## config.mk

```make
export PLATFORM = ihp-sg13g2
export DESIGN_NAME = gc_output_collector
export DESIGN_NICKNAME = d
export VERILOG_FILES = /design/src/rtl/gc_collector_pkg.sv /design/src/rtl/gc_pair_fifo.sv /design/src/rtl/gc_output_collector.sv
export SDC_FILE = /design/constraint.sdc
export NUM_CORES = 2
export LEC_CHECK = 0
export BUFFER_PORTS_ARGS = -buffer_cell sg13g2_buf_2
export CAP_MARGIN = 20
export CORE_UTILIZATION = 42
export CTS_BUF_LIST = sg13g2_buf_4 sg13g2_buf_8
export DETAILED_ROUTE_END_ITERATION = 12
export PLACE_DENSITY_LB_ADDON = 0.12
export SLEW_MARGIN = 40
export SYNTH_ARGS = -nofsm -noshare
export SYNTH_HDL_FRONTEND = slang
export SYNTH_HIERARCHICAL = 1
export SYNTH_MEMORY_MAX_BITS = 65536
export SYNTH_SLANG_ARGS = --single-unit
```

## constraint.sdc

```tcl
create_clock -name clk -period 3.6 [get_ports clk]
set_input_delay 0.36 -clock clk [delete_from_list [all_inputs] [get_ports clk]]
set_output_delay 0.36 -clock clk [all_outputs]
set_load 0.02 [all_outputs]
```

## src/rtl/gc_collector_pkg.sv

```systemverilog
// rtl/gc_collector_pkg.sv - shared types, tag codes and tag decoder for the garbler output collector
//
// Purpose : record type enum, garbler tag encodings and a decoder that maps a
//           garbler tag onto slot-valid bits, record type and index source.
// Contents: rec_type_e, TAG_* constants, idx_src_e, tag_dec_t, decode_tag().
package gc_collector_pkg;

  typedef enum logic [1:0] {
    REC_LABEL = 2'd0,
    REC_KEY   = 2'd1,
    REC_TABLE = 2'd2,
    REC_MASK  = 2'd3
  } rec_type_e;

  localparam logic [2:0] TAG_KEY   = 3'b001;
  localparam logic [2:0] TAG_TABLE = 3'b010;
  localparam logic [2:0] TAG_MASK  = 3'b011;
  localparam int         TAG_LABEL_BIT = 2;

  // Where a record's index comes from: the garbler index inputs, the slot
  // number itself (keys are numbered 0/1), or constant zero (mask).
  typedef enum logic [1:0] {
    IDX_TAG  = 2'd0,
    IDX_SLOT = 2'd1,
    IDX_ZERO = 2'd2
  } idx_src_e;

  typedef struct packed {
    logic      v0;
    logic      v1;
    rec_type_e rtype;
    idx_src_e  idx_src;
  } tag_dec_t;

  // An idle tag decodes to v0 = v1 = 0; callers treat that as "nothing to push".
  function automatic tag_dec_t decode_tag(input logic [2:0] tag);
    tag_dec_t d;
    d.v0      = 1'b0;
    d.v1      = 1'b0;
    d.rtype   = REC_LABEL;
    d.idx_src = IDX_TAG;
    if (tag[TAG_LABEL_BIT]) begin
      d.v0 = tag[0];
      d.v1 = tag[1];
    end else begin
      case (tag)
        TAG_KEY: begin
          d.v0      = 1'b1;
          d.v1      = 1'b1;
          d.rtype   = REC_KEY;
          d.idx_src = IDX_SLOT;
        end
        TAG_TABLE: begin
          d.v0      = 1'b1;
          d.v1      = 1'b1;
          d.rtype   = REC_TABLE;
        end
        TAG_MASK: begin
          d.v0      = 1'b1;
          d.rtype   = REC_MASK;
          d.idx_src = IDX_ZERO;
        end
        default: ;
      endcase
    end
    return d;
  endfunction

endpackage

```

## src/rtl/gc_pair_fifo.sv

```systemverilog
// rtl/gc_pair_fifo.sv - single-clock FWFT FIFO holding one record pair per entry
//
// Purpose : 1-write/1-read synchronous FIFO; the head entry is read straight
//           from registered storage so a push is visible the following cycle.
// Ports   : clk, rst (async, active-low)
//           i_push/i_data   write request and entry
//           i_pop           read request (ignored when empty)
//           o_head          head entry (don't-care when empty)
//           o_full/o_empty/o_count  occupancy
module gc_pair_fifo #(
  parameter type T     = logic,
  parameter int  DEPTH = 16
) (
  input  logic                     clk,
  input  logic                     rst,
  input  logic                     i_push,
  input  T                         i_data,
  input  logic                     i_pop,
  output T                         o_head,
  output logic                     o_full,
  output logic                     o_empty,
  output logic [$clog2(DEPTH):0]   o_count
);

  localparam int AW = $clog2(DEPTH);
  localparam int CW = AW + 1;

  T                r_mem [DEPTH];
  logic [AW-1:0]   r_wr_ptr;
  logic [AW-1:0]   r_rd_ptr;
  logic [CW-1:0]   r_count;
  logic            w_do_push;
  logic            w_do_pop;

  assign o_full  = (r_count == CW'(DEPTH));
  assign o_empty = (r_count == '0);
  assign o_count = r_count;
  assign o_head  = r_mem[r_rd_ptr];

  // A push into a full FIFO is only legal when the head leaves in the same cycle.
  assign w_do_pop  = i_pop && !o_empty;
  assign w_do_push = i_push && (!o_full || w_do_pop);

  always_ff @(posedge clk) begin
    if (w_do_push) begin
      r_mem[r_wr_ptr] <= i_data;
    end
  end

  always_ff @(posedge clk or negedge rst) begin
    if (!rst) begin
      r_wr_ptr <= '0;
      r_rd_ptr <= '0;
      r_count  <= '0;
    end else begin
      if (w_do_push) r_wr_ptr <= r_wr_ptr + 1'b1;
      if (w_do_pop)  r_rd_ptr <= r_rd_ptr + 1'b1;
      case ({w_do_push, w_do_pop})
        2'b10:   r_count <= r_count + 1'b1;
        2'b01:   r_count <= r_count - 1'b1;
        default: r_count <= r_count;
      endcase
    end
  end

endmodule

```

## src/rtl/gc_output_collector.sv

```systemverilog
// rtl/gc_output_collector.sv - collects the garbler result stream into a typed record stream
//
// Purpose : decodes each garbler cycle into up to two records, buffers them
//           one cycle per FIFO entry and drains one record per handshake.
//           The garbler cannot stall, so a push into a full FIFO is dropped
//           and flagged on the sticky overflow output.
// Ports   : clk, rst (async, active-low)
//           tag_t1, cid, index0_t1, index1_t1, data0_t1, data1_t1  garbler stream
//           out_valid/out_ready  record handshake
//           out_type, out_cid, out_index, out_data, out_last  record fields
//           overflow  sticky drop flag
//           done      end-of-run cycle seen and every record drained
module gc_output_collector
  import gc_collector_pkg::*;
#(
  parameter int S     = 10,
  parameter int K     = 128,
  parameter int CC    = 1,
  parameter int DEPTH = 16
) (
  input  logic         clk,
  input  logic         rst,
  input  logic [2:0]   tag_t1,
  input  logic [S-1:0] cid,
  input  logic [S-1:0] index0_t1,
  input  logic [S-1:0] index1_t1,
  input  logic [K-1:0] data0_t1,
  input  logic [K-1:0] data1_t1,
  output logic         out_valid,
  input  logic         out_ready,
  output logic [1:0]   out_type,
  output logic [S-1:0] out_cid,
  output logic [S-1:0] out_index,
  output logic [K-1:0] out_data,
  output logic         out_last,
  output logic         overflow,
  output logic         done
);

  localparam int             CW    = $clog2(DEPTH) + 1;
  localparam logic [S-1:0]   CC_ID = S'(CC);

  typedef struct packed {
    logic          v0;
    logic          v1;
    rec_type_e     rtype;
    logic [S-1:0]  cid;
    logic [S-1:0]  idx0;
    logic [S-1:0]  idx1;
    logic [K-1:0]  data0;
    logic [K-1:0]  data1;
  } rec_pair_t;

  tag_dec_t        w_dec;
  rec_pair_t       w_new;
  rec_pair_t       w_head;
  logic            w_push_req;
  logic            w_push;
  logic            w_pop;
  logic            w_full;
  logic            w_empty;
  logic [CW-1:0]   w_count;
  logic            w_valid;
  logic            w_sel1;
  logic            w_cur_last;
  logic            w_xfer;

  logic            r_sub;
  logic            r_cc_seen;
  logic            r_overflow;
  logic            r_done;

  assign w_dec      = decode_tag(tag_t1);
  assign w_push_req = (cid != CC_ID) && (w_dec.v0 || w_dec.v1);

  always_comb begin
    w_new       = '0;
    w_new.v0    = w_dec.v0;
    w_new.v1    = w_dec.v1;
    w_new.rtype = w_dec.rtype;
    w_new.cid   = cid;
    w_new.data0 = data0_t1;
    w_new.data1 = data1_t1;
    case (w_dec.idx_src)
      IDX_SLOT: begin
        w_new.idx0 = '0;
        w_new.idx1 = S'(1);
      end
      IDX_ZERO: begin
        w_new.idx0 = '0;
        w_new.idx1 = '0;
      end
      default: begin
        w_new.idx0 = index0_t1;
        w_new.idx1 = index1_t1;
      end
    endcase
  end

  gc_pair_fifo #(
    .T     (rec_pair_t),
    .DEPTH (DEPTH)
  ) u_fifo (
    .clk     (clk),
    .rst     (rst),
    .i_push  (w_push),
    .i_data  (w_new),
    .i_pop   (w_pop),
    .o_head  (w_head),
    .o_full  (w_full),
    .o_empty (w_empty),
    .o_count (w_count)
  );

  // Slot selection: slot1 is presented once slot0 has gone, or straight away
  // when the entry never had a slot0 (label cycle with only data1 valid).
  assign w_valid    = !w_empty;
  assign w_sel1     = r_sub || !w_head.v0;
  assign w_cur_last = w_sel1 || !w_head.v1;
  assign w_xfer     = w_valid && out_ready;
  assign w_pop      = w_xfer && w_cur_last;
  assign w_push     = w_push_req && (!w_full || w_pop);

  always_ff @(posedge clk or negedge rst) begin
    if (!rst) begin
      r_sub      <= 1'b0;
      r_cc_seen  <= 1'b0;
      r_overflow <= 1'b0;
      r_done     <= 1'b0;
    end else begin
      if (w_xfer) r_sub <= !w_cur_last;
      if (cid == CC_ID) r_cc_seen <= 1'b1;
      if (w_push_req && !w_push) r_overflow <= 1'b1;
      if (r_cc_seen && w_empty) r_done <= 1'b1;
    end
  end

  // Record fields are forced to zero while nothing is buffered, so an
  // asynchronous reset (which empties the FIFO) clears them at once.
  assign out_valid = w_valid;
  assign out_type  = w_valid ? w_head.rtype : 2'b00;
  assign out_cid   = w_valid ? w_head.cid : '0;
  assign out_index = !w_valid ? '0 : (w_sel1 ? w_head.idx1 : w_head.idx0);
  assign out_data  = !w_valid ? '0 : (w_sel1 ? w_head.data1 : w_head.data0);
  assign out_last  = w_valid && r_cc_seen && (w_count == CW'(1)) && w_cur_last;
  assign overflow  = r_overflow;
  assign done      = r_done;

endmodule

```

# Yosys cells after proc, flatten, opt, wreduce, memory -nomap -nowiden
# Memory sizes are Yosys's and may differ from the RTL's.
# Cells that the tools add are included.
classes:
  n_addsub: 4
  n_eq_ne: 11
  mux: 16
  n_reduce_logical: 26
op_table:
  columns: ["operator", "count"]
  rows:
  - ["$mux 128", 2]
  - ["$pmux 20 s2", 1]
  - ["$mux 10", 3]
  - ["$logic_and 1x1->1", 11]
  - ["$eq 10x1->1 const B", 1]
  - ["$ne 10x1->1 const B", 1]
  - ["$pmux 5 s2", 1]
  - ["$add 4x1->4 const B", 2]
  - ["$eq 3x2->1 const B", 2]
  - ["$logic_not 1->1", 6]
  - ["$pmux 2 s3", 1]
  - ["$add 5x1->5 const B", 1]
  - ["$eq 5x1->1 const B", 1]
  - ["$eq 5x5->1 const B", 1]
  - ["$logic_not 5->1", 1]
  - ["$logic_or 1x1->1", 5]
  - ["$sub 5x1->5 const B", 1]
  - ["$eq 2x1->1 const B", 2]
  - ["$eq 2x2->1 const B", 2]
  - ["$mux 1", 4]
  - ["$mux 2", 2]
  - ["$mux 4", 1]
  - ["$pmux 2 s2", 1]
  - ["$eq 3x1->1 const B", 1]
  - ["3 further kinds", 3]
totals:
  reg_bits: 17
  ram_bits: 4640
  inputBits: 292
  output_inout_bits: 154
  memories: 1
memory_table:
  columns: ["memory", "depth", "word_bits", "read_ports", "rd_ports_with_merged_regs", "write_ports", "line", "source"]
  rows:
  - ["u_fifo.r_mem", 16, 290, 1, 0, 1, "gc_pair_fifo.sv:28", "T r_mem [DEPTH];"]

# Longest topological paths before layout
logic_depth:
  word_depth: 10
  mapped_depth: 23
  mapped_depth_nobuf: 13

# By module
# The synthesis kept the hierarchy.
modules_own_cells:
  columns: ["module", "instances", "cells_per_inst", "area_each_um2"]
  rows:
  - ["gc_pair_fifo", 1, 15118, 396261.1]
  - ["gc_output_collector", 1, 536, 6174.4]

# Worst setup path after synthesis
# OpenSTA, ideal clock, no wires.
synth_timing:
  kind: "reg2reg"
  startpoint: "reg u_fifo.r_rd_ptr[0]"
  endpoint: "mem u_fifo/r_mem[7][100] (netlist name)"
  setup_ns: 0.122
  t_arrival_ns: 2.438
  path_slack_ns: 1.040
  stages_incl_launch_ff: 22
  path_buffers: 10
  synth_period_minus_slack_ns: 2.560
  cell_sequence: "dfrbpq_1 -> buf_8 -> buf_4 -> buf_4 -> buf_2 -> buf_2 -> mux4_1 -> nor3_1 -> nor2_1 -> nand3b_1 -> buf_1 -> a21oi_1 -> nor3_1 -> buf_2 -> nand2_1 -> a21oi_2 -> nand3_1 -> nor2_1 -> buf_8 -> buf_16 -> buf_8 -> mux2_1"
synth_rtl:
  columns: ["element", "line", "source"]
  rows:
  - ["start: declaration", "gc_pair_fifo.sv:30", "logic [AW-1:0] r_rd_ptr;"]
  - ["start signal: assignment", "gc_pair_fifo.sv:57", "if (w_do_pop) r_rd_ptr <= r_rd_ptr + 1'b1;"]
  - ["end: declaration", "gc_pair_fifo.sv:28", null]

==> impl_metrics.toml <==
[synth]
synth-seq-cells = 4657
synth.distinct_cells = 36
synth.yosys.seq_area_share_pct = 56.69
yosysWarningCount = 4
netlist_instances = 15654
synth.avg_cell_area_um2 = 25.71
synthesis.area_mm2 = 0.4024

[finish]
post-route-util_pct = 49.30
layout.nets = 23088
final_common_cell = "mux2_1"
area_growth_pct = 16.86
final_cell_mix = "mux2_1, dfrbpq_1, tiehi, buf_1, buf_8"
regArea_mm2 = 0.2281
fillCellCount = 51772
drive_gt1_share_pct = 12.59
multiInputGateArea_mm2 = 0.1510

[grt]
grt_usage_pct = 12.05
overflow = 0
first_global_vias = 148331
grt_max_degree = 17
grt_first_pass_wirelength_mm = 1362
antenna_found_initial = 126

[worst_hold_path]
min_to = "u_fifo/r_mem[10][264]$_DFFE_PP_"
min_from = "index1_t1[8]"
worstHoldPathType = "in2reg"
hold_path_depth = 3

[sta]
fmax_mhz = 297.2
relSlewSlack_pct = 66.20
drv_fanout = 5
setup_viol_count_final = 0
finalWorstSetupSlack_ns = 0.2351
fin_crit_sh_pct = 93.47
tightest_slew_ns = 0.8475
skew_ns = 0.02520
final-max-slew-violation-count = 0
rsz0062_at_grt = "true"
hold_viol_final = 0
timing.final.crit_period_ns = 3.365

[clock_network]
cts_tree = "built"
cts.sinks = 4657
cts_buffers = 781
clock_latency_ns = 0.68
h-tree-depth = 7
clk_pin_slew_ns = 0.04
max-clock-path-buffers = 5
cts_root_buffer = "buf_8"

[floorplanning]
core_area_mm2 = 0.9540
dieHeight_mm = 1.014
pin_count = 446
rows = 258
taps = 0
start_util_pct = 42.18
dieArea_mm2 = 1.028
die_w_mm = 1.014

[critical_path]
worstPathMaxFanout = 8
required_ns = 4.15
reg2reg_to = "u_fifo/r_mem[10][252]$_DFFE_PP_"
arrival_ns = 3.91
worst-setup-path-type = "reg2reg"
worst-r2r-cell-count = 17
rr_startpoint = "u_fifo/r_rd_ptr[1]$_DFFE_PN0P_"
start_kind = "flop"
crit_path_end_kind = "flop"
rrSetupSlack_ns = 0.24

[outcome]
status = "complete, but fails checks"
failed_checks = "fanout limit"

[drt]
drc_errors = 0
vias = 138380
initialDrtViolationCount = 7100
via_per_inst = 6.049
wl_per_cell_um = 43.32
firstDrtPassIters = 5
drtAntennaViolNets = 0
wirelength_mm = 990.9

[pwr]
total_power_uw = 230200
p_leak_uw = 33.42
vdd_drop_max_mv = 15.84
p_per_area_mw_per_mm2 = 489.5

[job]
drv_cap = 0

[placed_design]
numPortBuffers = 445
dp_slack_ns = -0.2099
hpwl_mm = 767.3
place.gp.congestion = 0.4738
==> final cells by class <==
cell class	instances	area share, %
multi-input cells	9197	32.11
flip-flops and latches	4657	48.51
diodes	17	0.01968
inverters	13	0.01659
tie cells	4640	7.160
clock inverters	6	0.006944
clock buffers	840	4.213
repair buffers	3506	7.964
==> cell usage after synthesis <==
| library cell | number | area share, % |
|---|---|---|
| nand2_1 | 530 | 0.96 |
| nand3b_1 | 3 | 0.0095 |
| nor4_2 | 2 | 0.011 |
| nor3_1 | 113 | 0.25 |
| nor2b_2 | 3 | 0.0095 |
| inv_1 | 13 | 0.018 |
| a21o_1 | 2 | 0.0063 |
| a22oi_1 | 150 | 0.40 |
| and3_1 | 2 | 0.0063 |
| buf_16 | 53 | 0.60 |
| nor4_1 | 4 | 0.011 |
| buf_8 | 465 | 2.7 |
| mux2_1 | 4748 | 21 |
| buf_4 | 133 | 0.48 |
| or2_1 | 4 | 0.0090 |
| nand3_1 | 190 | 0.43 |
| a21oi_2 | 101 | 0.36 |
| dfrbpq_1 | 4657 | 57 |
| and2_1 | 56 | 0.13 |
| nand2_2 | 100 | 0.27 |
| a221oi_1 | 274 | 0.99 |
| o21ai_1 | 998 | 2.2 |
| xnor2_1 | 12 | 0.043 |
| a21oi_1 | 256 | 0.58 |
| nand4_1 | 1 | 0.0027 |
| nor2_1 | 25 | 0.045 |
| or4_1 | 1 | 0.0036 |
| and4_1 | 2 | 0.0072 |
| buf_2 | 380 | 0.86 |
| buf_1 | 755 | 1.4 |
| nor3_2 | 1 | 0.0041 |
| tiehi | 1 | 0.0018 |
| nor2b_1 | 61 | 0.14 |
| nand2b_1 | 805 | 1.8 |
| xor2_1 | 1 | 0.0036 |
| mux4_1 | 752 | 7.1 |
==> worst max path at each step <==
stage	slack (ns)	end	startpoint
3_3_place_gp	-0.21	out_data[110]	u_fifo/r_rd_ptr[0]$_DFFE_PN0P_
2_1_floorplan	1.04	u_fifo/r_mem[7][100]$_DFFE_PP_	u_fifo/r_rd_ptr[0]$_DFFE_PN0P_
5_1_grt	-0.19	out_data[118]	u_fifo/r_rd_ptr[1]$_DFFE_PN0P_
4_1_cts	-0.09	out_data[118]	u_fifo/r_rd_ptr[1]$_DFFE_PN0P_
3_5_place_dp	-0.21	out_data[110]	u_fifo/r_rd_ptr[0]$_DFFE_PN0P_
6_report	0.24	u_fifo/r_mem[10][252]$_DFFE_PP_	u_fifo/r_rd_ptr[1]$_DFFE_PN0P_
==> kinds of logic after synthesis <==
family | after synthesis | synth area share, %
DFF | 4657 | 56.69
muxes | 5500 | 28.53
AOI/OAI and AO/OA | 1781 | 4.590
other | 1 | 0.001803
xor gates and xnor gates | 13 | 0.04689
and+or+nand+nor | 1903 | 4.106
buffers and inverters | 1799 | 6.038
==> routing by layer <==
| metal | GRT usage, % | share of wire, % | routed length, µm | vias to the layer above |
|---|---|---|---|---|
| Metal1 | - | - | - | 70905 |
| Metal2 | 27.17 | 50 | 499800 | 65357 |
| Metal3 | 21.13 | 47 | 468800 | 1956 |
| Metal4 | 0.2131 | 1.9 | 19050 | 162 |
| Metal5 | 0.08577 | 0.33 | 3297 | - |
==> worst max-delay path, cell delays in order, from the launching register on <==
cell      delay (ns)
dfrbpq_2        0.20
buf_1           0.16
and2_2          0.25
buf_1           0.11
a221oi_1        0.09
nor3_1          0.12
a21oi_1         0.07
nand3b_1        0.14
a21oi_1         0.09
nor3_1          0.28
buf_1           0.18
inv_1           0.09
nor4_2          0.23
nand3_1         0.32
buf_4           0.24
buf_2           0.23
buf_1           0.26
mux2_1          0.18
==> per-stage QoR <==
step	TNS [ns]	hold slack, ns	cells	area, µm²
floorplan	0	0.2963	20293	436100
global placement	-0.2686	0.2748	21604	438400
detailed placement	-0.2997	0.2769	21604	438400
CTS	-0.1910	0.0003588	22783	466500
global route	-2.981	0.004968	22867	470200
finish	0	0.2565	22876	470300
==> flip-flops by register name (all words and copies together), names as in the netlist <==
signal,count
done,1
overflow,1
r_cc_seen,1
r_sub,1
u_fifo/o_count,5
u_fifo/r_mem,4640
u_fifo/r_rd_ptr,4
u_fifo/r_wr_ptr,4
==> where the power goes <==
group	internal (µW)	switching (µW)
sequential	105000	8640
combinational	42100	43200
clock	17200	14100
total	164000	65900
==> repair_timing <==
action	4_1_cts	5_1_grt
endpoints found under the hold margin	3603	26
hold buffers	312	16
endpoints found under the setup margin	150	144
setup buffers	29	68
resized for setup	731	537
pin swaps	99	204
No activity file was read; power rests on OpenSTA's default activity.
